### src/rtl/store_sequencer.sv
// Read-modify-write store sequencer: full-word stores write directly, byte and
// halfword stores first read the target word, then merge the new low bits in.
module store_sequencer #(
  parameter int MEM_LAT = 1
) (
  input  logic        clk,
  input  logic        reset,
  input  logic        start,
  input  logic [1:0]  store_type,
  input  logic [31:0] addr,
  input  logic [31:0] B,
  input  logic [31:0] mem_rdata,
  output logic [31:0] mem_addr,
  output logic        mem_wr,
  output logic [31:0] mem_wdata,
  output logic        busy,
  output logic        done,
  output logic [2:0]  state
);

  typedef enum logic [2:0] {
    S_IDLE  = 3'd0,
    S_READ  = 3'd1,
    S_WRITE = 3'd2,
    S_DONE  = 3'd3
  } state_t;

  localparam logic [2:0] LAT_INIT = 3'(MEM_LAT);

  state_t      state_q;
  logic [2:0]  cnt_q;
  logic [31:0] addr_q;
  logic [31:0] b_q;
  logic [1:0]  type_q;
  logic [31:0] mdr_q;

  always_ff @(posedge clk) begin
    if (!reset) begin
      state_q <= S_IDLE;
      cnt_q   <= '0;
      addr_q  <= '0;
      b_q     <= '0;
      type_q  <= '0;
      mdr_q   <= '0;
    end else begin
      case (state_q)
        S_IDLE: begin
          if (start) begin
            addr_q  <= addr;
            b_q     <= B;
            type_q  <= store_type;
            cnt_q   <= LAT_INIT;
            state_q <= store_type[1] ? S_READ : S_WRITE;
          end
        end
        S_READ: begin
          // Counter runs LAT_INIT..0, so the read phase spans MEM_LAT+1 cycles
          // and the final one sees the data for the address presented first.
          if (cnt_q == 3'd0) begin
            mdr_q   <= mem_rdata;
            state_q <= S_WRITE;
          end else begin
            cnt_q <= cnt_q - 3'd1;
          end
        end
        S_WRITE: state_q <= S_DONE;
        S_DONE:  state_q <= S_IDLE;
        default: state_q <= S_IDLE;
      endcase
    end
  end

  // Moore decode: outputs depend only on the state and the latched registers.
  always_comb begin
    mem_addr  = '0;
    mem_wr    = 1'b0;
    mem_wdata = '0;
    busy      = 1'b1;
    done      = 1'b0;
    case (state_q)
      S_IDLE: busy = 1'b0;
      S_READ: mem_addr = addr_q;
      S_WRITE: begin
        mem_wr   = 1'b1;
        mem_addr = addr_q;
        if (!type_q[1]) begin
          mem_wdata = b_q;
        end else if (type_q[0]) begin
          mem_wdata = {mdr_q[31:16], b_q[15:0]};
        end else begin
          mem_wdata = {mdr_q[31:8], b_q[7:0]};
        end
      end
      S_DONE:  done = 1'b1;
      default: busy = 1'b1;
    endcase
  end

  assign state = state_q;

endmodule

### config.mk
export PLATFORM = ihp-sg13g2
export DESIGN_NAME = store_sequencer
export DESIGN_NICKNAME = d
export VERILOG_FILES = /design/src/rtl/store_sequencer.sv
export SDC_FILE = /design/constraint.sdc
export NUM_CORES = 1
export LEC_CHECK = 0
export BUFFER_PORTS_ARGS = -buffer_cell sg13g2_buf_2
export CAP_MARGIN = 20
export CORE_MARGIN = 20
export CORE_UTILIZATION = 53
export DETAILED_ROUTE_END_ITERATION = 8
export GPL_TIMING_DRIVEN = 1
export PLACE_DENSITY = 0.87
export SLEW_MARGIN = 20
export SYNTH_ARGS = -nofsm -noshare
export SYNTH_HDL_FRONTEND = slang
export SYNTH_SLANG_ARGS = --single-unit
### constraint.sdc
create_clock -name clk -period 1.4 [get_ports clk]
set_clock_uncertainty 0.2 [all_clocks]
set_input_delay 0.28 -clock clk [delete_from_list [all_inputs] [get_ports clk]]
set_output_delay 0.28 -clock clk [all_outputs]
set_load 0.05 [all_outputs]
==> results.md, run 1 <==
* Vias in the first global route at 5869
* Worst slew pin tran at 0.202 ns
* Max Cap Violations at 0
* Share of cells above drive strength 1 at 0.330
* Relative slew slack at 0.919
* DRT iter0 DRCs at 656
* Delay-heaviest family, CP: flip-flops
* Clock power frac at 0.235
* Crit Path Category: reg2out
* Critical Path Sink: mem_wdata[9]
* Die W at 173 µm
* Mapped Cells at 581
* Post-route ant nets at 0
* Failing checks: fanout limit, setup timing
* Critical path data arrival time at 1.17 ns
* Seq pwr share at 0.538
* CTS tree: built
* Final wirelength at 33500 µm
* Pre-CTS setup slack at 0.00763 ns
* First-pass GRT wire length at 43500 µm
* Largest net degree at the start of global routing at 17
* Status: complete, but fails checks
* CP startpoint: type_q[1]
* Pleak at 301 nW
* Final Hold Fails at 0
* Crit path max-delay cell type: dfrbpq_2
* Combinational group share of total power at 0.227
* Drc violations at 0
* Slew Limit Fails at 0
* Core Box Area at 0.0170 mm²
* DIE HEIGHT at 173 µm
* WP depth at 5
* HPWL after detailed placement at 18300 µm
* Total track usage at 0.127
* Number of unique standard cell types used by synthesis at 27
* Clk root buf: buf_4
* Most frequent cells in the layout: 119 x buf_2, 96 x o21ai_1, 96 x buf_8, 95 x tiehi, 92 x dfrbpq_1
* HP Class: in2reg
* Die area at 0.0299 mm²
* Most frequent CP cell: buf_8
* Sw frac at 0.233
* WP buf/inv at 2
* CP required at 0.92 ns
* Post-synthesis sequential area ratio at 0.496
* Io pins at 171
* Wire per inst at 32.8 µm
* CTS Sinks at 95
* Critical Path Start Type: flop
* Gp weighted congestion at 0.555
* Num CTS Buffers at 17
* Crit Path Max Fanout at 8
* Seq cells post-synth at 95
* GRT overflow at 0
* Initial antenna violation count at 0
* Max VDD drop at 17.7 mV
* PwrDens at 482 mW/mm²
* Vias/cell at 6.47
* # rows at 34
* RSZ-0062 raised after global routing: yes
* Via count at 6611
* Clock Latency Late Sink at 0.33 ns
* Cell Int Power at 0.00570 W
* Peak Freq at 607 MHz
* # nets final at 1110
* FF-to-FF End: addr_q[1]
* Cell Chain, Critical Path: nor2b_2 -> buf_8 -> nand2_2 -> a21oi_2 -> buf_8
* Drt first pass iters at 4
* Setup WS post-layout at -0.248 ns
* Sw power at 0.00173 W
* # H-tree levels at 4
* Clock slew at reported path FFs at 0.04 ns
* Max-fanout violation count at 1
* Minimum clock period at 1.65 ns
* Setup TNS at -11.91 ns
* Critical path's largest stage delay at 0.26 ns
* Buffers added on ports at 161
* CP Capture Type: output pin
* Synth-to-Final Area Change at 64.4%
* Mapped Avg Cell Area at 16.1 µm²
* Tcrit/Tclk final at 1.18
* RR Startpoint: state[0]
* Netlist Area Pre-Place at 0.00938 mm²
* FF-to-FF setup slack at -0.03 ns
* Most common cell after layout, fill and taps aside: buf_2
* Starting Density at 0.551
* Num tapcells at 0
* Yosys warns at 1
* Overall Power at 0.00743 W
* Clock Tree Buf Depth at 2
* Final Setup Violations at 69
* Reg2Reg Depth at 8
* # diodes at 0
-- synth_stat cells --
master	count	area, µm²
buf_4	7	102
a221oi_1	1	14.5
nor2_2	1	10.9
nand4_1	25	272
nand3_1	66	599
a21oi_1	93	844
nand2b_1	20	181
buf_2	16	145
inv_2	3	21.8
dfrbpq_1	95	4650
or2_1	1	9.07
inv_8	1	18.1
tielo	1	7.26
nor2_1	2	14.5
tiehi	1	7.26
buf_16	3	136
nand2_2	1	10.9
and2_1	42	381
nor2b_1	2	18.1
nand2_1	58	421
inv_1	2	10.9
buf_8	18	425
nor3_2	1	16.3
nor2b_2	1	12.7
and3_1	1	12.7
o21ai_1	96	871
buf_1	23	167
-- worst min-delay path by stage --
| stage | cells after the start | startpoint | end |
|---|---|---|---|
| floorplan | 2 | mdr_q[10] | mdr_q[10] |
| global placement | 2 | mdr_q[16] | mdr_q[16] |
| detailed placement | 2 | mdr_q[14] | mdr_q[14] |
| CTS | 3 | reset | b_q[17] |
| global route | 3 | reset | b_q[17] |
| finish | 3 | reset | b_q[17] |
-- flip-flops by register name (all words and copies together) (netlist names) --
name / count
addr_q: 32
state: 2
type_q: 2
b_q: 32
mdr_q: 24
cnt_q: 3
-- stage by stage --
stage	instance area [µm²]	hold WS, ns	cells	utilization
after global placement	11700	0.0827	879	0.686
final	15400	0.0775	1022	0.906
after detailed placement	11700	0.0887	879	0.686
after CTS	14800	0.0453	1008	0.869
after global routing	15400	0.0751	1022	0.906
after floorplan	10200	0.0722	675	-
-- power by group through the flow --
stage	registers (W)	logic, W	clock network, W
final	0.00400	0.00169	0.00174
after global routing	0.00401	0.00177	0.00184
after CTS	0.00398	0.00138	0.00169
after detailed placement	0.00403	0.00104	0
after global placement	0.00402	0.00100	0
after floorplan	0.00401	0.000838	0
-- cell families (layout without fill, tap and decap cells) --
kind of cell,after synthesis,in the layout,synth area share
AO/OA/AOI/OAI,190,190,0.184
buffers and inverters,73,420,0.109
flip-flops,95,95,0.496
other,2,96,0.00155
AND/OR/NAND/NOR,221,221,0.209
-- worst min-delay path, cell delays in order --
cell and delay, ns:
buf_2 0.11, inv_2 0.12, a21oi_1 0.06
-- layer usage --
layer / GRT usage / up-vias / routed length [µm]
Metal5: 0 / - / 14
Metal4: 0.0148 / 8 / 4570
Metal3: 0.149 / 587 / 11200
Metal2: 0.376 / 3147 / 17800
Metal1: - / 2869 / -
-- final cells by class --
cell class                      count  area [µm²]
Clock inverter                      1        5.44
Fill cell                         418        1600
Sequential cell                    95        4660
Multi-Input combinational cell    411        3990
Inverter                            6        65.3
Tie cell                           96         697
Timing Repair Buffer              382        5520
Clock buffer                       31         494
-- repair_timing --
item	in CTS	in global routing
cloned	0	0
gates resized for setup	164	86
hold buffers	91	0
endpoints found under the hold margin	90	0
setup endpoints to repair	66	133
setup buffers	6	15
pin swaps	5	28
No activity file was read; power rests on OpenSTA's default activity.
==> run 2, diff against run 1 <==
--- a/config.mk
+++ b/config.mk
@@ -9,6 +9,7 @@
 export CAP_MARGIN = 20
 export CORE_MARGIN = 20
 export CORE_UTILIZATION = 53
+export CTS_BUF_LIST = sg13g2_buf_4 sg13g2_buf_8 sg13g2_buf_16
 export DETAILED_ROUTE_END_ITERATION = 8
 export GPL_TIMING_DRIVEN = 1
 export PLACE_DENSITY = 0.87
==> constraint.sdc (replaced) <==
create_clock -name clk -period 1.65 [get_ports clk]
set_clock_uncertainty 0.2 [all_clocks]
set_input_delay 0.165 -clock clk [delete_from_list [all_inputs] [get_ports clk]]
set_output_delay 0.165 -clock clk [all_outputs]
set_load 0.05 [all_outputs]
==> run 2 against run 1 <==
Net effect: the run still ends with fanout limit, setup timing unresolved; total power is 5.8% lower; critical path depth is 2 higher; sequential power is 15% lower; worst setup slack better by 0.15 ns; register-to-register slack worse by 0.07 ns; clock-buffer cell count is 14 lower; wire length is 8.0% higher; die area stayed put; worst hold slack worse by 0.016 ns; global-route usage is 1.1 points higher; critical path type is now reg2reg.
==> results.md, run 2 (synthesized netlist as in run 1, its figures left out) <==
* Critical Path Start Type: flop (unchanged)
* Max VDD drop at 6.42 mV (was 17.7 mV)
* Multi-input gate area at 0.00383 mm² (was 0.00399 mm²)
* Status: complete, but fails checks (unchanged)
* Slew Limit Fails at 0 (unchanged)
* CTS Sinks at 95 (unchanged)
* Final Hold Fails at 0 (unchanged)
* Largest net degree at the start of global routing at 17 (unchanged)
* Cell Count, Final, Fillers Out at 1035 (was 1022)
* Via count at 6987 (was 6611)
* Top flop regs: addr_q: 32 flops, b_q: 32 flops, mdr_q: 24 flops (unchanged)
* GRT overflow at 0 (unchanged)
* Crit Path Category: reg2reg (was reg2out)
* CP required at 1.75 ns (was 0.92 ns)
* Gp weighted congestion at 0.580 (was 0.555)
* Final Setup Violations at 50 (was 69)
* Relative slew slack at 0.872 (was 0.919)
* Clock power frac at 0.320 (was 0.235)
* Combinational group share of total power at 0.194 (was 0.227)
* Metal2 Routed Length at 18300 µm (was 17800 µm)
* DRT iter0 DRCs at 631 (was 656)
* Clock slew at reported path FFs at 0.04 ns (about the same)
* Overall Power at 0.00700 W (was 0.00743 W)
* Initial antenna violation count at 0 (unchanged)
* Buffers added on ports at 161 (unchanged)
* Cell Int Power at 0.00541 W (was 0.00570 W)
* Io pins at 171 (unchanged)
* Placed insts at 876 (was 879)
* Peak Freq at 571 MHz
* First-pass GRT wire length at 46700 µm (was 43500 µm)
* CP Capture Type: flop (was output pin)
* Minimum clock period at 1.75 ns
* Final wirelength at 36200 µm (was 33500 µm)
* Num tapcells at 0 (unchanged)
* Die W at 173 µm (unchanged)
* DIE HEIGHT at 173 µm (unchanged)
* HPWL after detailed placement at 18300 µm (about the same)
* Core Box Area at 0.0170 mm² (unchanged)
* Failing checks: fanout limit, setup timing (unchanged)
* Most frequent cells in the layout: 109 x buf_2, 108 x dlygate4sd3_1, 108 x buf_1, 96 x o21ai_1, 95 x tiehi (was 119 x buf_2, 96 x o21ai_1, 96 x buf_8, 95 x tiehi, 92 x dfrbpq_1)
* Hold Path Stages at 4 (was 3)
* Fillers at 392 (was 418)
* Worst slew pin tran at 0.320 ns (was 0.202 ns)
* Total track usage at 0.138 (was 0.127)
* HP Class: in2reg (unchanged)
* Num CTS Buffers at 17 (unchanged)
* Drc violations at 0 (unchanged)
* Setup TNS at -2.31 ns (was -11.91 ns)
* Sw frac at 0.226 (was 0.233)
* Top layer in use: Metal5 (unchanged)
* Clock Latency Late Sink at 0.45 ns (was 0.33 ns)
* Wire per inst at 35.0 µm (was 32.8 µm)
* RSZ-0062 raised after global routing: yes (unchanged)
* Tcrit/Tclk final at 1.06
* Vias/cell at 6.75 (was 6.47)
* Metal3 Wirelength at 12300 µm (was 11200 µm)
* Setup WS post-layout at -0.100 ns (was -0.248 ns)
* Post-route ant nets at 0 (unchanged)
* Max Cap Violations at 0 (unchanged)
* # nets final at 1137 (was 1110)
* Die area at 0.0299 mm² (unchanged)
* Most common cell after layout, fill and taps aside: buf_2 (unchanged)
* Max-fanout violation count at 1 (unchanged)
* Clk root buf: buf_4 (unchanged)
* Starting Density at 0.551 (unchanged)
* Metal4 routed WL at 5510 µm (was 4570 µm)
* Vias in the first global route at 6193 (was 5869)
* Crit Path Max Fanout at 5 (was 8)
* Share of cells above drive strength 1 at 0.245 (was 0.330)
* Reg2Reg Depth at 7 (was 8)
* Synth-to-Final Area Change at 64.3% (was 64.4%)
* Critical path data arrival time at 1.85 ns (was 1.17 ns)
* CTS tree: built (unchanged)
* Fin util at 0.906 (about the same)
* Sequential cell area at 0.00466 mm² (unchanged)
* Drt first pass iters at 4 (unchanged)
* Clock Tree Buf Depth at 2 (unchanged)
* Seq pwr share at 0.486 (was 0.538)
* # rows at 34 (unchanged)
* Sw power at 0.00158 W (was 0.00173 W)
* Pleak at 304 nW (was 301 nW)
* # H-tree levels at 4 (unchanged)
* PwrDens at 454 mW/mm² (was 482 mW/mm²)
* # diodes at 0 (unchanged)
[run 2: cell types whose count changed in the layout (fill, tap and decap cells not counted), sizes merged]
cell         delta
buf             -4
dlygate4sd3    +17
[run 2: critical path, cell delays in order (launching register included)]
cell	delay [ns]
dfrbpq_2	0.22
buf_1	0.10
nor2b_2	0.16
buf_1	0.10
buf_1	0.11
nand4_1	0.19
dlygate4sd3_1	0.45
o21ai_1	0.08
[run 2: cell type report]
class	count	share of cell area
Clock buffer	17	0.0480
Tie cell	96	0.0452
Multi-Input combinational cell	411	0.248
Inverter	6	0.00329
Clock inverter	1	0.000353
Sequential cell	95	0.302
Timing Repair Buffer	409	0.353
[run 2: power groups by stage]
stage / Combinational (W) / Clock, W / Sequential [W]
after floorplan: 0.000698 / 0 / 0.00340
after global placement: 0.000798 / 0 / 0.00341
after detailed placement: 0.000829 / 0 / 0.00342
after CTS: 0.00112 / 0.00219 / 0.00338
after global routing: 0.00142 / 0.00232 / 0.00341
final: 0.00136 / 0.00224 / 0.00340
[run 2: worst paths after layout]
path,start,end,slack [ns]
setup / recovery,state[0],mdr_q[27],-0.10
hold / removal,mem_rdata[12],mdr_q[12],0.06
setup reg to reg,state[0],mdr_q[27],-0.10
hold reg to reg,addr_q[19],addr_q[19],0.11
[run 2: layer usage]
layer | vias to the layer above | GRT usage
Metal5 | - | 0
Metal4 | 13 | 0.0256
Metal3 | 692 | 0.162
Metal2 | 3374 | 0.395
Metal1 | 2908 | -
[run 2: repair_timing]
action	4_1_cts	5_1_grt
hold endpoints to repair	94	0
pin swaps	12	11
setup buffers	23	11
gates resized for setup	118	84
setup endpoints to repair	65	78
hold buffers	111	0
[run 2: metrics by stage]
step | instance area [µm²] | hold slack, ns | setup WS, ns
after floorplan | 10100 | 0.0655 | 0.191
after global routing | 15400 | 0.0590 | -0.161
final | 15400 | 0.0619 | -0.100
after CTS | 14900 | 0.0444 | -0.0204
after detailed placement | 11400 | 0.0867 | 0.196
after global placement | 11400 | 0.0845 | 0.263
==> run 3, diff against run 2 <==
--- a/config.mk
+++ b/config.mk
@@ -8,11 +8,12 @@
 export BUFFER_PORTS_ARGS = -buffer_cell sg13g2_buf_2
 export CAP_MARGIN = 20
 export CORE_MARGIN = 20
-export CORE_UTILIZATION = 53
+export CORE_UTILIZATION = 48
 export CTS_BUF_LIST = sg13g2_buf_4 sg13g2_buf_8 sg13g2_buf_16
 export DETAILED_ROUTE_END_ITERATION = 8
 export GPL_TIMING_DRIVEN = 1
-export PLACE_DENSITY = 0.87
+export PLACE_DENSITY = 0.84
+export SKIP_CTS_REPAIR_TIMING = 1
 export SLEW_MARGIN = 20
 export SYNTH_ARGS = -nofsm -noshare
 export SYNTH_HDL_FRONTEND = slang
==> constraint.sdc (replaced) <==
create_clock -name clk -period 1.6 [get_ports clk]
set_clock_uncertainty 0.2 [all_clocks]
set_input_delay 0.16 -clock clk [delete_from_list [all_inputs] [get_ports clk]]
set_output_delay 0.16 -clock clk [all_outputs]
set_load 0.05 [all_outputs]
==> run 3 against run 2 <==
Net effect: the flow finishes with violations (fanout limit); sequential power is 3% higher; sequential share of layout area is 3.5 points higher; first-iteration DRC count decreased by 47%; wire length shrank 30%; combinational power fell by 22%; flip-flop and latch count stayed put; global-route usage is 5.0 points lower; largest cell class is now flip-flops and latches; highest routed layer is now Metal4.
==> results.md, run 3 (synthesized netlist as in run 1, its figures left out) <==
* # H-tree levels at 4 (unchanged)
* Max VDD drop at 11.3 mV (was 6.42 mV)
* Vias/cell at 5.74 (was 6.75)
* Drt first pass iters at 5 (was 4)
* Largest net degree at the start of global routing at 17 (unchanged)
* Critical Path Start Type: flop (unchanged)
* Final Hold Fails at 0 (unchanged)
* DIE HEIGHT at 180 µm (was 173 µm)
* Minimum clock period at 1.59 ns
* First-pass GRT wire length at 31700 µm (was 46700 µm)
* Max Cap Violations at 0 (unchanged)
* Critical path data arrival time at 1.23 ns (was 1.85 ns)
* Synth-to-Final Area Change at 47.4% (was 64.3%)
* Overall Power at 0.00677 W (was 0.00700 W)
* Drc violations at 0 (unchanged)
* Buffers added on ports at 161 (unchanged)
* Die W at 180 µm (was 173 µm)
* Most frequent CP cell: buf_1 (unchanged)
* Slew Limit Fails at 0 (unchanged)
* CTS Sinks at 95 (unchanged)
* Tcrit/Tclk final at 0.993
* Relative slew slack at 0.919 (was 0.872)
* Setup WS post-layout at 0.0106 ns (was -0.100 ns)
* Vias in the first global route at 4848 (was 6193)
* Share of cells above drive strength 1 at 0.215 (was 0.245)
* Crit Path Max Fanout at 8 (was 5)
* Crit Path Category: reg2out (was reg2reg)
* CTS tree: built (unchanged)
* Clock slew at reported path FFs at 0.03 ns (was 0.04 ns)
* Core Box Area at 0.0189 mm² (was 0.0170 mm²)
* Setup TNS at 0 ns (was -2.31 ns)
* # rows at 36 (was 34)
* PwrDens at 490 mW/mm² (was 454 mW/mm²)
* Most common cell after layout, fill and taps aside: buf_2 (unchanged)
* Status: complete, but fails checks (unchanged)
* DRT iter0 DRCs at 336 (was 631)
* Num CTS Buffers at 17 (unchanged)
* Most frequent cells in the layout: 154 x buf_2, 96 x o21ai_1, 95 x tiehi, 92 x a21oi_1, 92 x dfrbpq_1 (was 109 x buf_2, 108 x dlygate4sd3_1, 108 x buf_1, 96 x o21ai_1, 95 x tiehi)
* Final wirelength at 25400 µm (was 36200 µm)
* HPWL after detailed placement at 17200 µm (was 18300 µm)
* Via count at 5675 (was 6987)
* CP Capture Type: output pin (was flop)
* # nets final at 1090 (was 1137)
* Initial antenna violation count at 0 (unchanged)
* Dpl cell area at 0.0113 mm² (was 0.0114 mm²)
* Worst slew pin tran at 0.203 ns (was 0.320 ns)
* Peak Freq at 629 MHz
* Final instance area at 0.0138 mm² (was 0.0154 mm²)
* HP Class: in2reg (unchanged)
* Critical path's largest stage delay at 0.21 ns (was 0.45 ns)
* Pleak at 443 nW (was 304 nW)
* Wire per inst at 25.7 µm (was 35.0 µm)
* Total track usage at 0.0873 (was 0.138)
* Die area at 0.0323 mm² (was 0.0299 mm²)
* Top flop regs: addr_q: 32 flops, b_q: 32 flops, mdr_q: 24 flops (unchanged)
* Pre-CTS setup slack at 0.119 ns (was 0.196 ns)
* Num tapcells at 0 (unchanged)
* Fin util at 0.730 (was 0.906)
* Io pins at 171 (unchanged)
* Cell Chain, Critical Path: buf_8 -> nand2b_2 -> nand2_2 -> buf_1 -> buf_1 -> and2_1 -> buf_4 (was buf_1 -> nor2b_2 -> buf_1 -> buf_1 -> nand4_1 -> dlygate4sd3_1 -> o21ai_1)
* GRT overflow at 0 (unchanged)
* CP required at 1.24 ns (was 1.75 ns)
* Starting Density at 0.495 (was 0.551)
* Post-route ant nets at 0 (unchanged)
* RSZ-0062 raised after global routing: yes (unchanged)
* Clock Latency Late Sink at 0.29 ns (was 0.45 ns)
* Max-fanout violation count at 1 (unchanged)
* Clk root buf: buf_8 (was buf_4)
* Gp weighted congestion at 0.556 (was 0.580)
* Failing checks: fanout limit (was fanout limit, setup timing)
* Final Setup Violations at 0 (was 50)
* Clock Tree Buf Depth at 2 (unchanged)
* # diodes at 0 (unchanged)
* Crit path max-delay cell type: dfrbpq_2 (was dlygate4sd3_1)
run 3: cell types whose count changed in the layout (fill, tap and decap cells not counted), sizes merged:
cell | before | now
dlygate4sd3 | 108 | 91
buf | 318 | 288
run 3: through the flow:
stage | std cells | hold WS [ns]
global placement | 871 | 0.0832
floorplan | 675 | 0.0605
detailed placement | 871 | 0.0856
CTS | 889 | -0.196
finish | 988 | 0.0144
global route | 988 | 0.0341
run 3: per-layer routing:
metal   wire length [µm]  global-route usage  share of wire
Metal2             13900               0.222           0.55
Metal3             10000               0.137           0.40
Metal4              1460            0.000142          0.057
Metal5                 0                   0              0
run 3: final timing paths:
| check | startpoint | to | slack, ns | depth (start not counted) |
|---|---|---|---|---|
| worst min-delay path | start | addr_q[31] | 0.01 | 4 |
| worst max register to register | state[1] | mdr_q[30] | 0.13 | 8 |
| worst min register to register | mdr_q[8] | mdr_q[8] | 0.10 | 2 |
| worst max-delay path | state[1] | mem_addr[14] | 0.01 | 7 |
run 3: power breakdown:
part	switching, W	internal, W
sequential	0.0000704	0.00343
clock	0.000717	0.00150
combinational	0.000613	0.000443
total	0.00140	0.00537
run 3: layout make-up:
type                    count  area (µm²)
clock buffers              17         749
clock inverters             1        5.44
fillers                   809        5110
inverters                   6        50.8
multi-input cells         411        3710
flip-flops and latches     95        4660
tie cells                  96         697
repair buffers            362        3960
run 3: critical path: cells and delay by family (launching register included):
family,cells,cell delay [ns]
buffers and inverters,4,0.39
AND/OR/NAND/NOR,3,0.33
flip-flops,1,0.21
